File: src/rtl/spi_tx_fifo_if.sv
// Bus bundle between the AXI write-data path (master) and the SPI transmit FIFO (slave).
// Handshake: wr_en_i/rd_en_i are single-cycle requests sampled on each rising edge; a write
// is taken when !full_o or a read is taken in the same cycle, a read is taken when !empty_o;
// a request that is not taken is dropped (never held) and raises the sticky ovf_o/udf_o.
interface spi_tx_fifo_if #(
  parameter int g_word_length = 32,
  parameter int g_depth_log2  = 4
);
  logic                     wr_en_i;
  logic [g_word_length-1:0] wr_data_i;
  logic                     full_o;
  logic                     almost_full_o;
  logic                     rd_en_i;
  logic [g_word_length-1:0] rd_data_o;
  logic                     empty_o;
  logic [g_depth_log2:0]    level_o;
  logic                     ovf_o;
  logic                     udf_o;

  modport master (
    output wr_en_i, wr_data_i, rd_en_i,
    input  full_o, almost_full_o, rd_data_o, empty_o, level_o, ovf_o, udf_o
  );

  modport slave (
    input  wr_en_i, wr_data_i, rd_en_i,
    output full_o, almost_full_o, rd_data_o, empty_o, level_o, ovf_o, udf_o
  );
endinterface

File: src/rtl/spi_tx_fifo.sv
// First-word-fall-through word buffer feeding the SPI master transmit path, with level,
// full/almost-full/empty status and sticky overflow/underflow flags.
module spi_tx_fifo #(
  parameter int g_word_length = 32,
  parameter int g_depth_log2  = 4,
  parameter int g_afull_level = 14
) (
  input logic          clk_i,
  input logic          rst_i,
  input logic          clr_i,
  spi_tx_fifo_if.slave bus
);
  localparam logic [g_depth_log2:0]   c_depth   = {1'b1, {g_depth_log2{1'b0}}};
  localparam logic [g_depth_log2:0]   c_afull   = (g_depth_log2 + 1)'(g_afull_level);
  localparam logic [g_depth_log2-1:0] c_ptr_one = (g_depth_log2)'(1);
  localparam logic [g_depth_log2:0]   c_lvl_one = (g_depth_log2 + 1)'(1);

  logic [g_word_length-1:0] mem [1 << g_depth_log2];
  logic [g_depth_log2-1:0]  wr_ptr;
  logic [g_depth_log2-1:0]  rd_ptr;
  logic [g_depth_log2:0]    level;
  logic                     ovf;
  logic                     udf;
  logic                     empty;
  logic                     full;
  logic                     wr_acc;
  logic                     rd_acc;
  logic                     wr_rej;
  logic                     rd_rej;

  // A pop frees a slot in the same cycle, so a full FIFO still takes a concurrent write.
  always_comb begin
    empty  = (level == '0);
    full   = (level == c_depth);
    rd_acc = bus.rd_en_i & ~empty;
    wr_acc = bus.wr_en_i & (~full | rd_acc);
    wr_rej = bus.wr_en_i & ~wr_acc;
    rd_rej = bus.rd_en_i & empty;
  end

  always_ff @(posedge clk_i or negedge rst_i) begin
    if (!rst_i) begin
      wr_ptr <= '0;
      rd_ptr <= '0;
      level  <= '0;
      ovf    <= 1'b0;
      udf    <= 1'b0;
    end else if (clr_i) begin
      wr_ptr <= '0;
      rd_ptr <= '0;
      level  <= '0;
      ovf    <= 1'b0;
      udf    <= 1'b0;
    end else begin
      if (wr_acc) wr_ptr <= wr_ptr + c_ptr_one;
      if (rd_acc) rd_ptr <= rd_ptr + c_ptr_one;
      if (wr_acc && !rd_acc)      level <= level + c_lvl_one;
      else if (rd_acc && !wr_acc) level <= level - c_lvl_one;
      if (wr_rej) ovf <= 1'b1;
      if (rd_rej) udf <= 1'b1;
    end
  end

  // Storage carries no reset; an empty level already hides stale words from the output.
  always_ff @(posedge clk_i) begin
    if (!clr_i && wr_acc) mem[wr_ptr] <= bus.wr_data_i;
  end

  always_comb begin
    bus.level_o       = level;
    bus.empty_o       = empty;
    bus.full_o        = full;
    bus.almost_full_o = (level >= c_afull);
    bus.ovf_o         = ovf;
    bus.udf_o         = udf;
    bus.rd_data_o     = empty ? '0 : mem[rd_ptr];
  end
endmodule

File: src/flat_wrapper.sv
// flat-port wrapper written by rule: the top's interface ports become plain ports
module spi_tx_fifo_flat 
#(
  parameter int g_word_length = 32,
  parameter int g_depth_log2  = 4,
  parameter int g_afull_level = 14
)
  (clk_i, rst_i, clr_i, bus_wr_en_i, bus_wr_data_i, bus_rd_en_i, bus_full_o, bus_almost_full_o, bus_rd_data_o, bus_empty_o, bus_level_o, bus_ovf_o, bus_udf_o);
  spi_tx_fifo_if #(.g_word_length(g_word_length), .g_depth_log2(g_depth_log2)) bus_i ();
  input logic clk_i;
  input logic rst_i;
  input logic clr_i;
  input wire logic [$bits(bus_i.wr_en_i)-1:0] bus_wr_en_i;
  input wire logic [$bits(bus_i.wr_data_i)-1:0] bus_wr_data_i;
  input wire logic [$bits(bus_i.rd_en_i)-1:0] bus_rd_en_i;
  output wire logic [$bits(bus_i.full_o)-1:0] bus_full_o;
  output wire logic [$bits(bus_i.almost_full_o)-1:0] bus_almost_full_o;
  output wire logic [$bits(bus_i.rd_data_o)-1:0] bus_rd_data_o;
  output wire logic [$bits(bus_i.empty_o)-1:0] bus_empty_o;
  output wire logic [$bits(bus_i.level_o)-1:0] bus_level_o;
  output wire logic [$bits(bus_i.ovf_o)-1:0] bus_ovf_o;
  output wire logic [$bits(bus_i.udf_o)-1:0] bus_udf_o;
  assign bus_i.wr_en_i = bus_wr_en_i;
  assign bus_i.wr_data_i = bus_wr_data_i;
  assign bus_i.rd_en_i = bus_rd_en_i;
  assign bus_full_o = bus_i.full_o;
  assign bus_almost_full_o = bus_i.almost_full_o;
  assign bus_rd_data_o = bus_i.rd_data_o;
  assign bus_empty_o = bus_i.empty_o;
  assign bus_level_o = bus_i.level_o;
  assign bus_ovf_o = bus_i.ovf_o;
  assign bus_udf_o = bus_i.udf_o;
  spi_tx_fifo #(.g_word_length(g_word_length), .g_depth_log2(g_depth_log2), .g_afull_level(g_afull_level)) u_core (.clk_i(clk_i), .rst_i(rst_i), .clr_i(clr_i), .bus(bus_i));
endmodule
File: config.mk
export PLATFORM = asap7
export DESIGN_NAME = spi_tx_fifo_flat
export DESIGN_NICKNAME = d
export VERILOG_FILES = /design/src/rtl/spi_tx_fifo_if.sv /design/src/rtl/spi_tx_fifo.sv /design/src/flat_wrapper.sv
export SDC_FILE = /design/constraint.sdc
export NUM_CORES = 1
export LEC_CHECK = 0
export BUFFER_PORTS_ARGS = -buffer_cell BUFx4_ASAP7_75t_R
export CAP_MARGIN = 10
export CORE_MARGIN = 2.5
export CORE_UTILIZATION = 56
export CORNER = BC
export CTS_CLUSTER_SIZE = 30
export DETAILED_ROUTE_END_ITERATION = 12
export GPL_ROUTABILITY_DRIVEN = 0
export PLACE_DENSITY = 0.75
export SYNTH_ARGS = -nofsm -noshare
export SYNTH_HDL_FRONTEND = slang
export SYNTH_SLANG_ARGS = --single-unit
File: constraint.sdc
# times in ps, capacitances in fF
create_clock -name clk_i -period 250 [get_ports clk_i]
set_input_delay 0 -clock clk_i [delete_from_list [all_inputs] [get_ports clk_i]]
set_output_delay 0 -clock clk_i [all_outputs]
set_load 0.5 [all_outputs]
==> out/qor.yml, run 1 <==
ant_nets: 0
pin_count: 79
vias: 26300
worst_slack_ps: -51.2
finalCriticalPeriod_ps: 301
yosys.cell_types.count: 36
min_path_type: "input pin to flop"
path_class: "flop to primary output"
syn_to_final_growth_pct: 13.5
clkSlewWorstSetupHoldPaths_ps: 20
cts_made_buffers: 28
fin_setup_tns_ps: -1475
multi_input_area_sq_um: 171
worstMarginPinSlew_ps: 112
power_w: 0.0108
cts-root-buf: "BUFx8"
grt_pass1_vias: 23600
nets: 3157
placed_area_sq_um: 365
die_w_um: 30.4
reg2reg_from: "u_core.bus.level_o[4]"
drt-pass1-iter-count: 4
peakVddDrop_uv: 9060
worstSetupEndpointType: "primary output"
cts_tree: "built"
io_buffers: 78
hold-path-cell-count: 6
utilization_pct: 64.4
drc: 0
wire_per_inst_um: 2.50
totalWireLength_um: 8450
antenna_cells: 0
yosysWarningCount: 1
dp_hpwl_um: 4650
initial_utilization_pct: 56.8
rrSetupSlack_ps: -3
clk_latency_ps: 80
final_area_sq_um: 409
synth-seq-cells: 527
design.core.area_sq_um: 635
start_kind: "flop"
avgSynthCellArea_sq_um: 0.125
rows: 93
setup_violations: 33
viasPerCell: 7.81
yosysSeqAreaShare_pct: 43.0
worstHoldEndpoint: "u_core.mem[10][25]"
power_density_nw_per_um2: 26400
register_area_sq_um: 155
grt_setup_unrepaired: "yes"
slew_viol_final: 0
skew_ps: 9.51
drt_iter0_drc: 671
rr_worst_depth: 9
htree_num_levels: 1
grt-ovfl-total: 0
grt_pass1_wl_um: 12700
track_usage_pct: 10.4
violations: "setup timing"
clock_sinks: 527
p_leak_nw: 283
status: "finished with violations"
cts_buffer_depth: 3
synthCells: 2887
fin_crit_sh_pct: 120
hold_path_startpoint: "bus_wr_data_i[25]"
syn_area_sq_um: 360
die_area_sq_um: 922
critPathArrivalTime_ps: 301
hold_viol: 0
crit_required_ps: 250
dp_slack_ps: 9.23
maxSlewHeadroom_pct: 64.9
maxCapViolCount: 0
critPathMaxFanout: 11
die_h_um: 30.4
drive_gt1_share_pct: 27.1
max_freq_ghz: 3.32
r2r_end: "u_core.mem[0][15]"
grt_max_degree: 67
n_fill_cell: 3152
-- synth_stat cells --
library cell,instances,area share (%)
FAx1,2,0.11
AOI211x1,2,0.097
BUFx12f,9,0.66
OR2x2,1,0.024
AO221x1,1,0.040
DFFHQNx1,512,41
AOI22x1,1,0.040
BUFx5,2,0.065
NAND2x2,1,0.040
AND2x2,10,0.24
INVx3,1,0.020
AND4x2,1,0.032
XOR2x2,2,0.089
AND3x1,10,0.24
AND4x1,80,2.3
AOI21x1,1,0.032
BUFx6f,11,0.45
BUFx3,36,0.87
AO21x1,552,13
OA211x2,224,7.3
BUFx2,203,4.1
OAI21x1,4,0.13
AO32x1,32,1.0
AND5x2,1,0.081
BUFx4f,9,0.29
NOR2x1,456,11
TIEHIx1,1,0.012
DFFASRHQNx1,15,1.6
XNOR2x2,4,0.18
NAND2x1,256,6.2
AO22x1,1,0.036
INVx1,274,3.3
OR3x1,102,2.5
NAND3x1,2,0.089
OA21x2,67,1.9
NOR3x1,1,0.045
-- final cells by class --
| type | count | share of cell area [%] |
|---|---|---|
| Tap cell | 233 | 1.66 |
| Clock inverter | 9 | 0.267 |
| Inverter | 275 | 2.97 |
| Tie cell | 15 | 0.160 |
| Sequential cell | 527 | 37.9 |
| Clock buffer | 43 | 2.78 |
| Timing Repair Buffer | 456 | 12.4 |
| Multi-Input combinational cell | 1815 | 41.9 |
-- worst max-delay path, cell delays in order, from the launching register on --
cell	delay [ps]
DFFASRHQNx1	43
BUFx6f	20
BUFx12f	19
BUFx6f	20
BUFx6f	15
OA211x2	23
OR3x1	20
OA21x2	13
AO32x1	24
BUFx4f	14
-- timing repair --
item | 4_1_cts | 5_1_grt
setup buffers | 34 | 36
pin swaps | 9 | 24
hold buffers | 185 | 0
hold endpoints to repair | 542 | 0
gates resized for setup | 127 | 28
cloned | 29 | 4
endpoints found under the setup margin | 32 | 51
-- flip-flops by register name, summed over array words and instances (netlist names) --
register,count
u_core.bus.udf_o,1
u_core.bus.ovf_o,1
u_core.bus.level_o,5
u_core.wr_ptr,4
u_core.mem,512
u_core.rd_ptr,4
-- cells by family (layout without fill, tap and decap cells) --
| group | Yosys count | after routing | synth area share, % |
|---|---|---|---|
| AO/OA/AOI/OAI | 885 | 885 | 24.0 |
| buffers and inverters | 545 | 783 | 9.79 |
| adder cells (fa/ha/maj) | 2 | 2 | 0.113 |
| XOR/XNOR | 6 | 6 | 0.267 |
| AND/OR/NAND/NOR | 921 | 922 | 22.8 |
| flip-flops | 527 | 527 | 43.0 |
| other | 1 | 15 | 0.0121 |
-- layout by cell type (no fill, tap or decap), types with 5 or more instances in the layout --
cell,instances
BUFx6f,61
NAND2x1,248
INVx1,271
NAND2x2,10
OA211x2,224
AO21x1,552
AO32x1,32
INVx3,5
TIEHIx1,15
OA21x2,67
OR3x1,102
AND3x1,8
BUFx2,191
AND2x2,9
NOR2x2,5
BUFx4f,39
BUFx24,10
NOR2x1,451
DFFHQNx1,512
BUFx12f,28
AND4x1,68
AND4x2,13
DFFASRHQNx1,15
BUFx3,76
BUFx4,60
BUFx16f,29
-- where the power goes --
| part | switching [W] | leakage (nW) | internal, W | total [W] |
|---|---|---|---|---|
| sequential | 0.000401 | 71.9 | 0.00401 | 0.00442 |
| combinational | 0.00160 | 199 | 0.00230 | 0.00390 |
| clock | 0.00117 | 12.0 | 0.00131 | 0.00248 |
| total | 0.00317 | 283 | 0.00762 | 0.0108 |
-- how the worst max path moves through the flow --
| stage | from | end | slack [ps] |
|---|---|---|---|
| 5_1_grt | u_core.rd_ptr[0] | bus_rd_data_o[13] | -58 |
| 3_3_place_gp | u_core.bus.level_o[1] | u_core.bus.level_o[3] | 11 |
| 2_1_floorplan | u_core.bus.level_o[2] | u_core.bus.level_o[3] | -2 |
| 6_report | u_core.rd_ptr[0] | bus_rd_data_o[23] | -51 |
| 3_5_place_dp | u_core.bus.level_o[4] | u_core.bus.level_o[3] | 9 |
| 4_1_cts | u_core.rd_ptr[0] | bus_rd_data_o[20] | -49 |
-- per-stage QoR --
step / instances / hold WS [ps]
4_1_cts: 3334 / 0.357
3_3_place_gp: 3034 / 8.77
6_report: 3373 / 2.98
3_5_place_dp: 3034 / 8.70
5_1_grt: 3373 / 0.927
2_1_floorplan: 2901 / -16.9
-- metal layers --
metal / vias up / global-route usage (%) / wire length (um)
M1: 10000 / - / -
M2: 14400 / 23.8 / 2920
M3: 1798 / 23.0 / 4310
M4: 149 / 2.00 / 1070
M5: 0 / 1.31 / 145
M6: 0 / 0 / 0
M7: - / 0 / 0
(Power assumes the default switching activity.)
==> inputs of run 2 (changes only) <==
BUFFER_PORTS_ARGS = not set   (was -buffer_cell BUFx4_ASAP7_75t_R)
CORE_UTILIZATION = 63   (was 56)
DONT_BUFFER_PORTS = 1   (was not set)
PLACE_DENSITY = 0.78   (was 0.75)
clock period = 280 ps   (was 250 ps; I/O delays follow)
==> run 2 against run 1 <==
Net effect:
- the run still ends with setup timing unresolved
- cell count down 3.4%
- critical path depth is 1 lower
- non-clock buffer count decreased by 51
- clock skew shrank 1.3 ps
- total power fell by 14%
- register-to-register slack improved by 13 ps
- wire length down 4.8%
- global-route usage rose by 0.40 points
- first-iteration DRC count is 3.1% higher
- sequential cell count unchanged
- cell area is 3.3% lower
- sequential power down 11%
- largest power group unchanged
- highest routed layer unchanged
==> out/qor.yml, run 2 (synthesized netlist as in run 1, its figures left out) <==
ant_nets: 0  # unchanged
final_area_sq_um: 395  # was 409 sq um
critPathMaxFanout: 18  # was 11
maxSlewHeadroom_pct: 58.8  # was 64.9%
crit_required_ps: 280  # was 250 ps
clk_latency_ps: 75  # was 80 ps
viasPerCell: 7.98  # was 7.81
grt_pass1_wl_um: 12000  # was 12700 um
p_leak_nw: 268  # was 283 nW
cts-root-buf: "BUFx8"  # unchanged
die_area_sq_um: 836  # was 922 sq um
cts_buffer_depth: 3  # unchanged
violations: "setup timing"  # unchanged
peakVddDrop_uv: 8520  # was 9060 uV
clkSlewWorstSetupHoldPaths_ps: 20  # about the same
rows: 87  # was 93
cts_made_buffers: 27  # was 28
final_common_cell: "AO21x1"  # unchanged
drive_gt1_share_pct: 25.6  # was 27.1%
worst_slack_ps: -10.3  # was -51.2 ps
critPathMaxStageDelay_ps: 46  # was 43 ps
grt_setup_unrepaired: "yes"  # unchanged
wire_per_inst_um: 2.47  # was 2.50 um
path_cells: "BUFx6f -> BUFx12f -> BUFx12f -> NAND2x1 -> OA211x2 -> OR3x1 -> OA21x2 -> AO32x1"  # was BUFx6f -> BUFx12f -> BUFx6f -> BUFx6f -> OA211x2 -> OR3x1 -> OA21x2 -> AO32x1 -> BUFx4f
grt_pass1_vias: 23000  # was 23600
vias: 26000  # was 26300
grt_max_degree: 67  # unchanged
cts_tree: "built"  # unchanged
hold_ws_ps: 0.363  # was 2.98 ps
totalWireLength_um: 8050  # was 8450 um
drt-m2-wl_um: 2820  # was 2920 um
nets: 3104  # was 3157
htree_num_levels: 1  # unchanged
cp_slowest_cell: "DFFASRHQNx1"  # unchanged
pin_count: 79  # unchanged
worstSetupEndpointType: "primary output"  # unchanged
dr_wl_m3_um: 4110  # was 4310 um
dp_hpwl_um: 4450  # was 4650 um
track_usage_pct: 10.8  # was 10.4%
drt_iter0_drc: 692  # was 671
drt-pass1-iter-count: 4  # unchanged
wl_m4_um: 950  # was 1070 um
worstMarginPinSlew_ps: 132  # was 112 ps
regMostFlops: "u_core.mem"  # unchanged
final_cell_mix: "552 x AO21x1, 512 x DFFHQNx1, 456 x NOR2x1"  # was 552 x AO21x1, 512 x DFFHQNx1, 451 x NOR2x1
cp_common_cell: "BUFx12f"  # was BUFx6f
drc: 0  # unchanged
clock_sinks: 527  # unchanged
start_kind: "flop"  # unchanged
fin_setup_tns_ps: -75.1  # was -1475 ps
multi_input_area_sq_um: 171  # about the same
fin_crit_sh_pct: 104
maxCapViolCount: 0  # unchanged
max_freq_ghz: 3.44
syn_to_final_growth_pct: 9.72  # was 13.5%
min_path_type: "input pin to flop"  # unchanged
setup_violations: 19  # was 33
register_area_sq_um: 155  # unchanged
path_class: "flop to primary output"  # unchanged
io_buffers: 0  # was 78
die_w_um: 28.9  # was 30.4 um
status: "finished with violations"  # unchanged
slew_viol_final: 0  # unchanged
power_density_nw_per_um2: 23500  # was 26400 nW/um^2
grt-ovfl-total: 0  # unchanged
design.core.area_sq_um: 561  # was 635 sq um
antenna_cells: 0  # unchanged
die_h_um: 28.9  # was 30.4 um
largest_register_ffs: 512  # unchanged
hold_viol: 0  # unchanged
placed_area_sq_um: 352  # was 365 sq um
n_fill_cell: 2689  # was 3152
initial_utilization_pct: 64.3  # was 56.8%
critPathArrivalTime_ps: 290  # was 301 ps
skew_ps: 8.24  # was 9.51 ps
finalCriticalPeriod_ps: 290
run 2: timing repair:
action                                  4_1_cts  5_1_grt
resized for setup                            78       55
hold endpoints to repair                    542        0
hold buffers                                259        0
pin swaps                                    10       35
setup buffers                                14       28
endpoints found under the setup margin       32       31
gates cloned                                 11       12
run 2: power by group:
| group | switching, W | internal, W | leakage, nW |
|---|---|---|---|
| combinational | 0.00137 | 0.00182 | 185 |
| clock | 0.000996 | 0.00115 | 11.5 |
| sequential | 0.000359 | 0.00359 | 71.9 |
run 2: final timing paths:
check	start	endpoint	slack, ps	cells after the start
hold / removal	bus_wr_data_i[28]	u_core.mem[10][28]	0.4	6
max in group asynchronous	rst_i	u_core.rd_ptr[1]	252	8
min in group asynchronous	rst_i	u_core.bus.level_o[4]	10	8
setup reg to reg	u_core.bus.level_o[0]	u_core.bus.level_o[3]	10	9
setup / recovery	u_core.rd_ptr[0]	bus_rd_data_o[13]	-10	8
hold reg to reg	u_core.mem[15][21]	u_core.mem[15][21]	45	2
run 2: cell type report:
type / instances / share of cell area [%]
clock buffer: 44 / 2.90
inverter: 275 / 3.07
tie: 15 / 0.166
clock inverter: 4 / 0.0812
multi-input combinational: 1814 / 43.2
sequential: 527 / 39.2
timing repair buffer: 405 / 10.1
tap: 174 / 1.28
run 2: critical path: cells and delay by family (launching register included):
family / cells / cell delay [ps]
compound gates: 3 / 65
flops: 1 / 46
buf+inv: 3 / 57
simple gates: 2 / 30
run 2: through the flow:
stage          cells  total power [W]  worst slack (ps)  utilization (%)
2_1_floorplan   2901          0.00638              11.1                -
3_3_place_gp    2887          0.00659              19.8             62.8
3_5_place_dp    2887          0.00662              17.2             62.8
4_1_cts         3219          0.00909             -4.34             69.4
5_1_grt         3258          0.00950             -18.8             70.5
6_report        3258          0.00928             -10.3             70.5
run 2: layer usage:
layer	part of all wire [%]	vias up	global-route usage, %
M1	-	9928	-
M2	35	14100	24.7
M3	51	1772	23.9
M4	12	141	1.99
M5	2.2	0	1.54
M6	0	0	0
M7	0	-	0
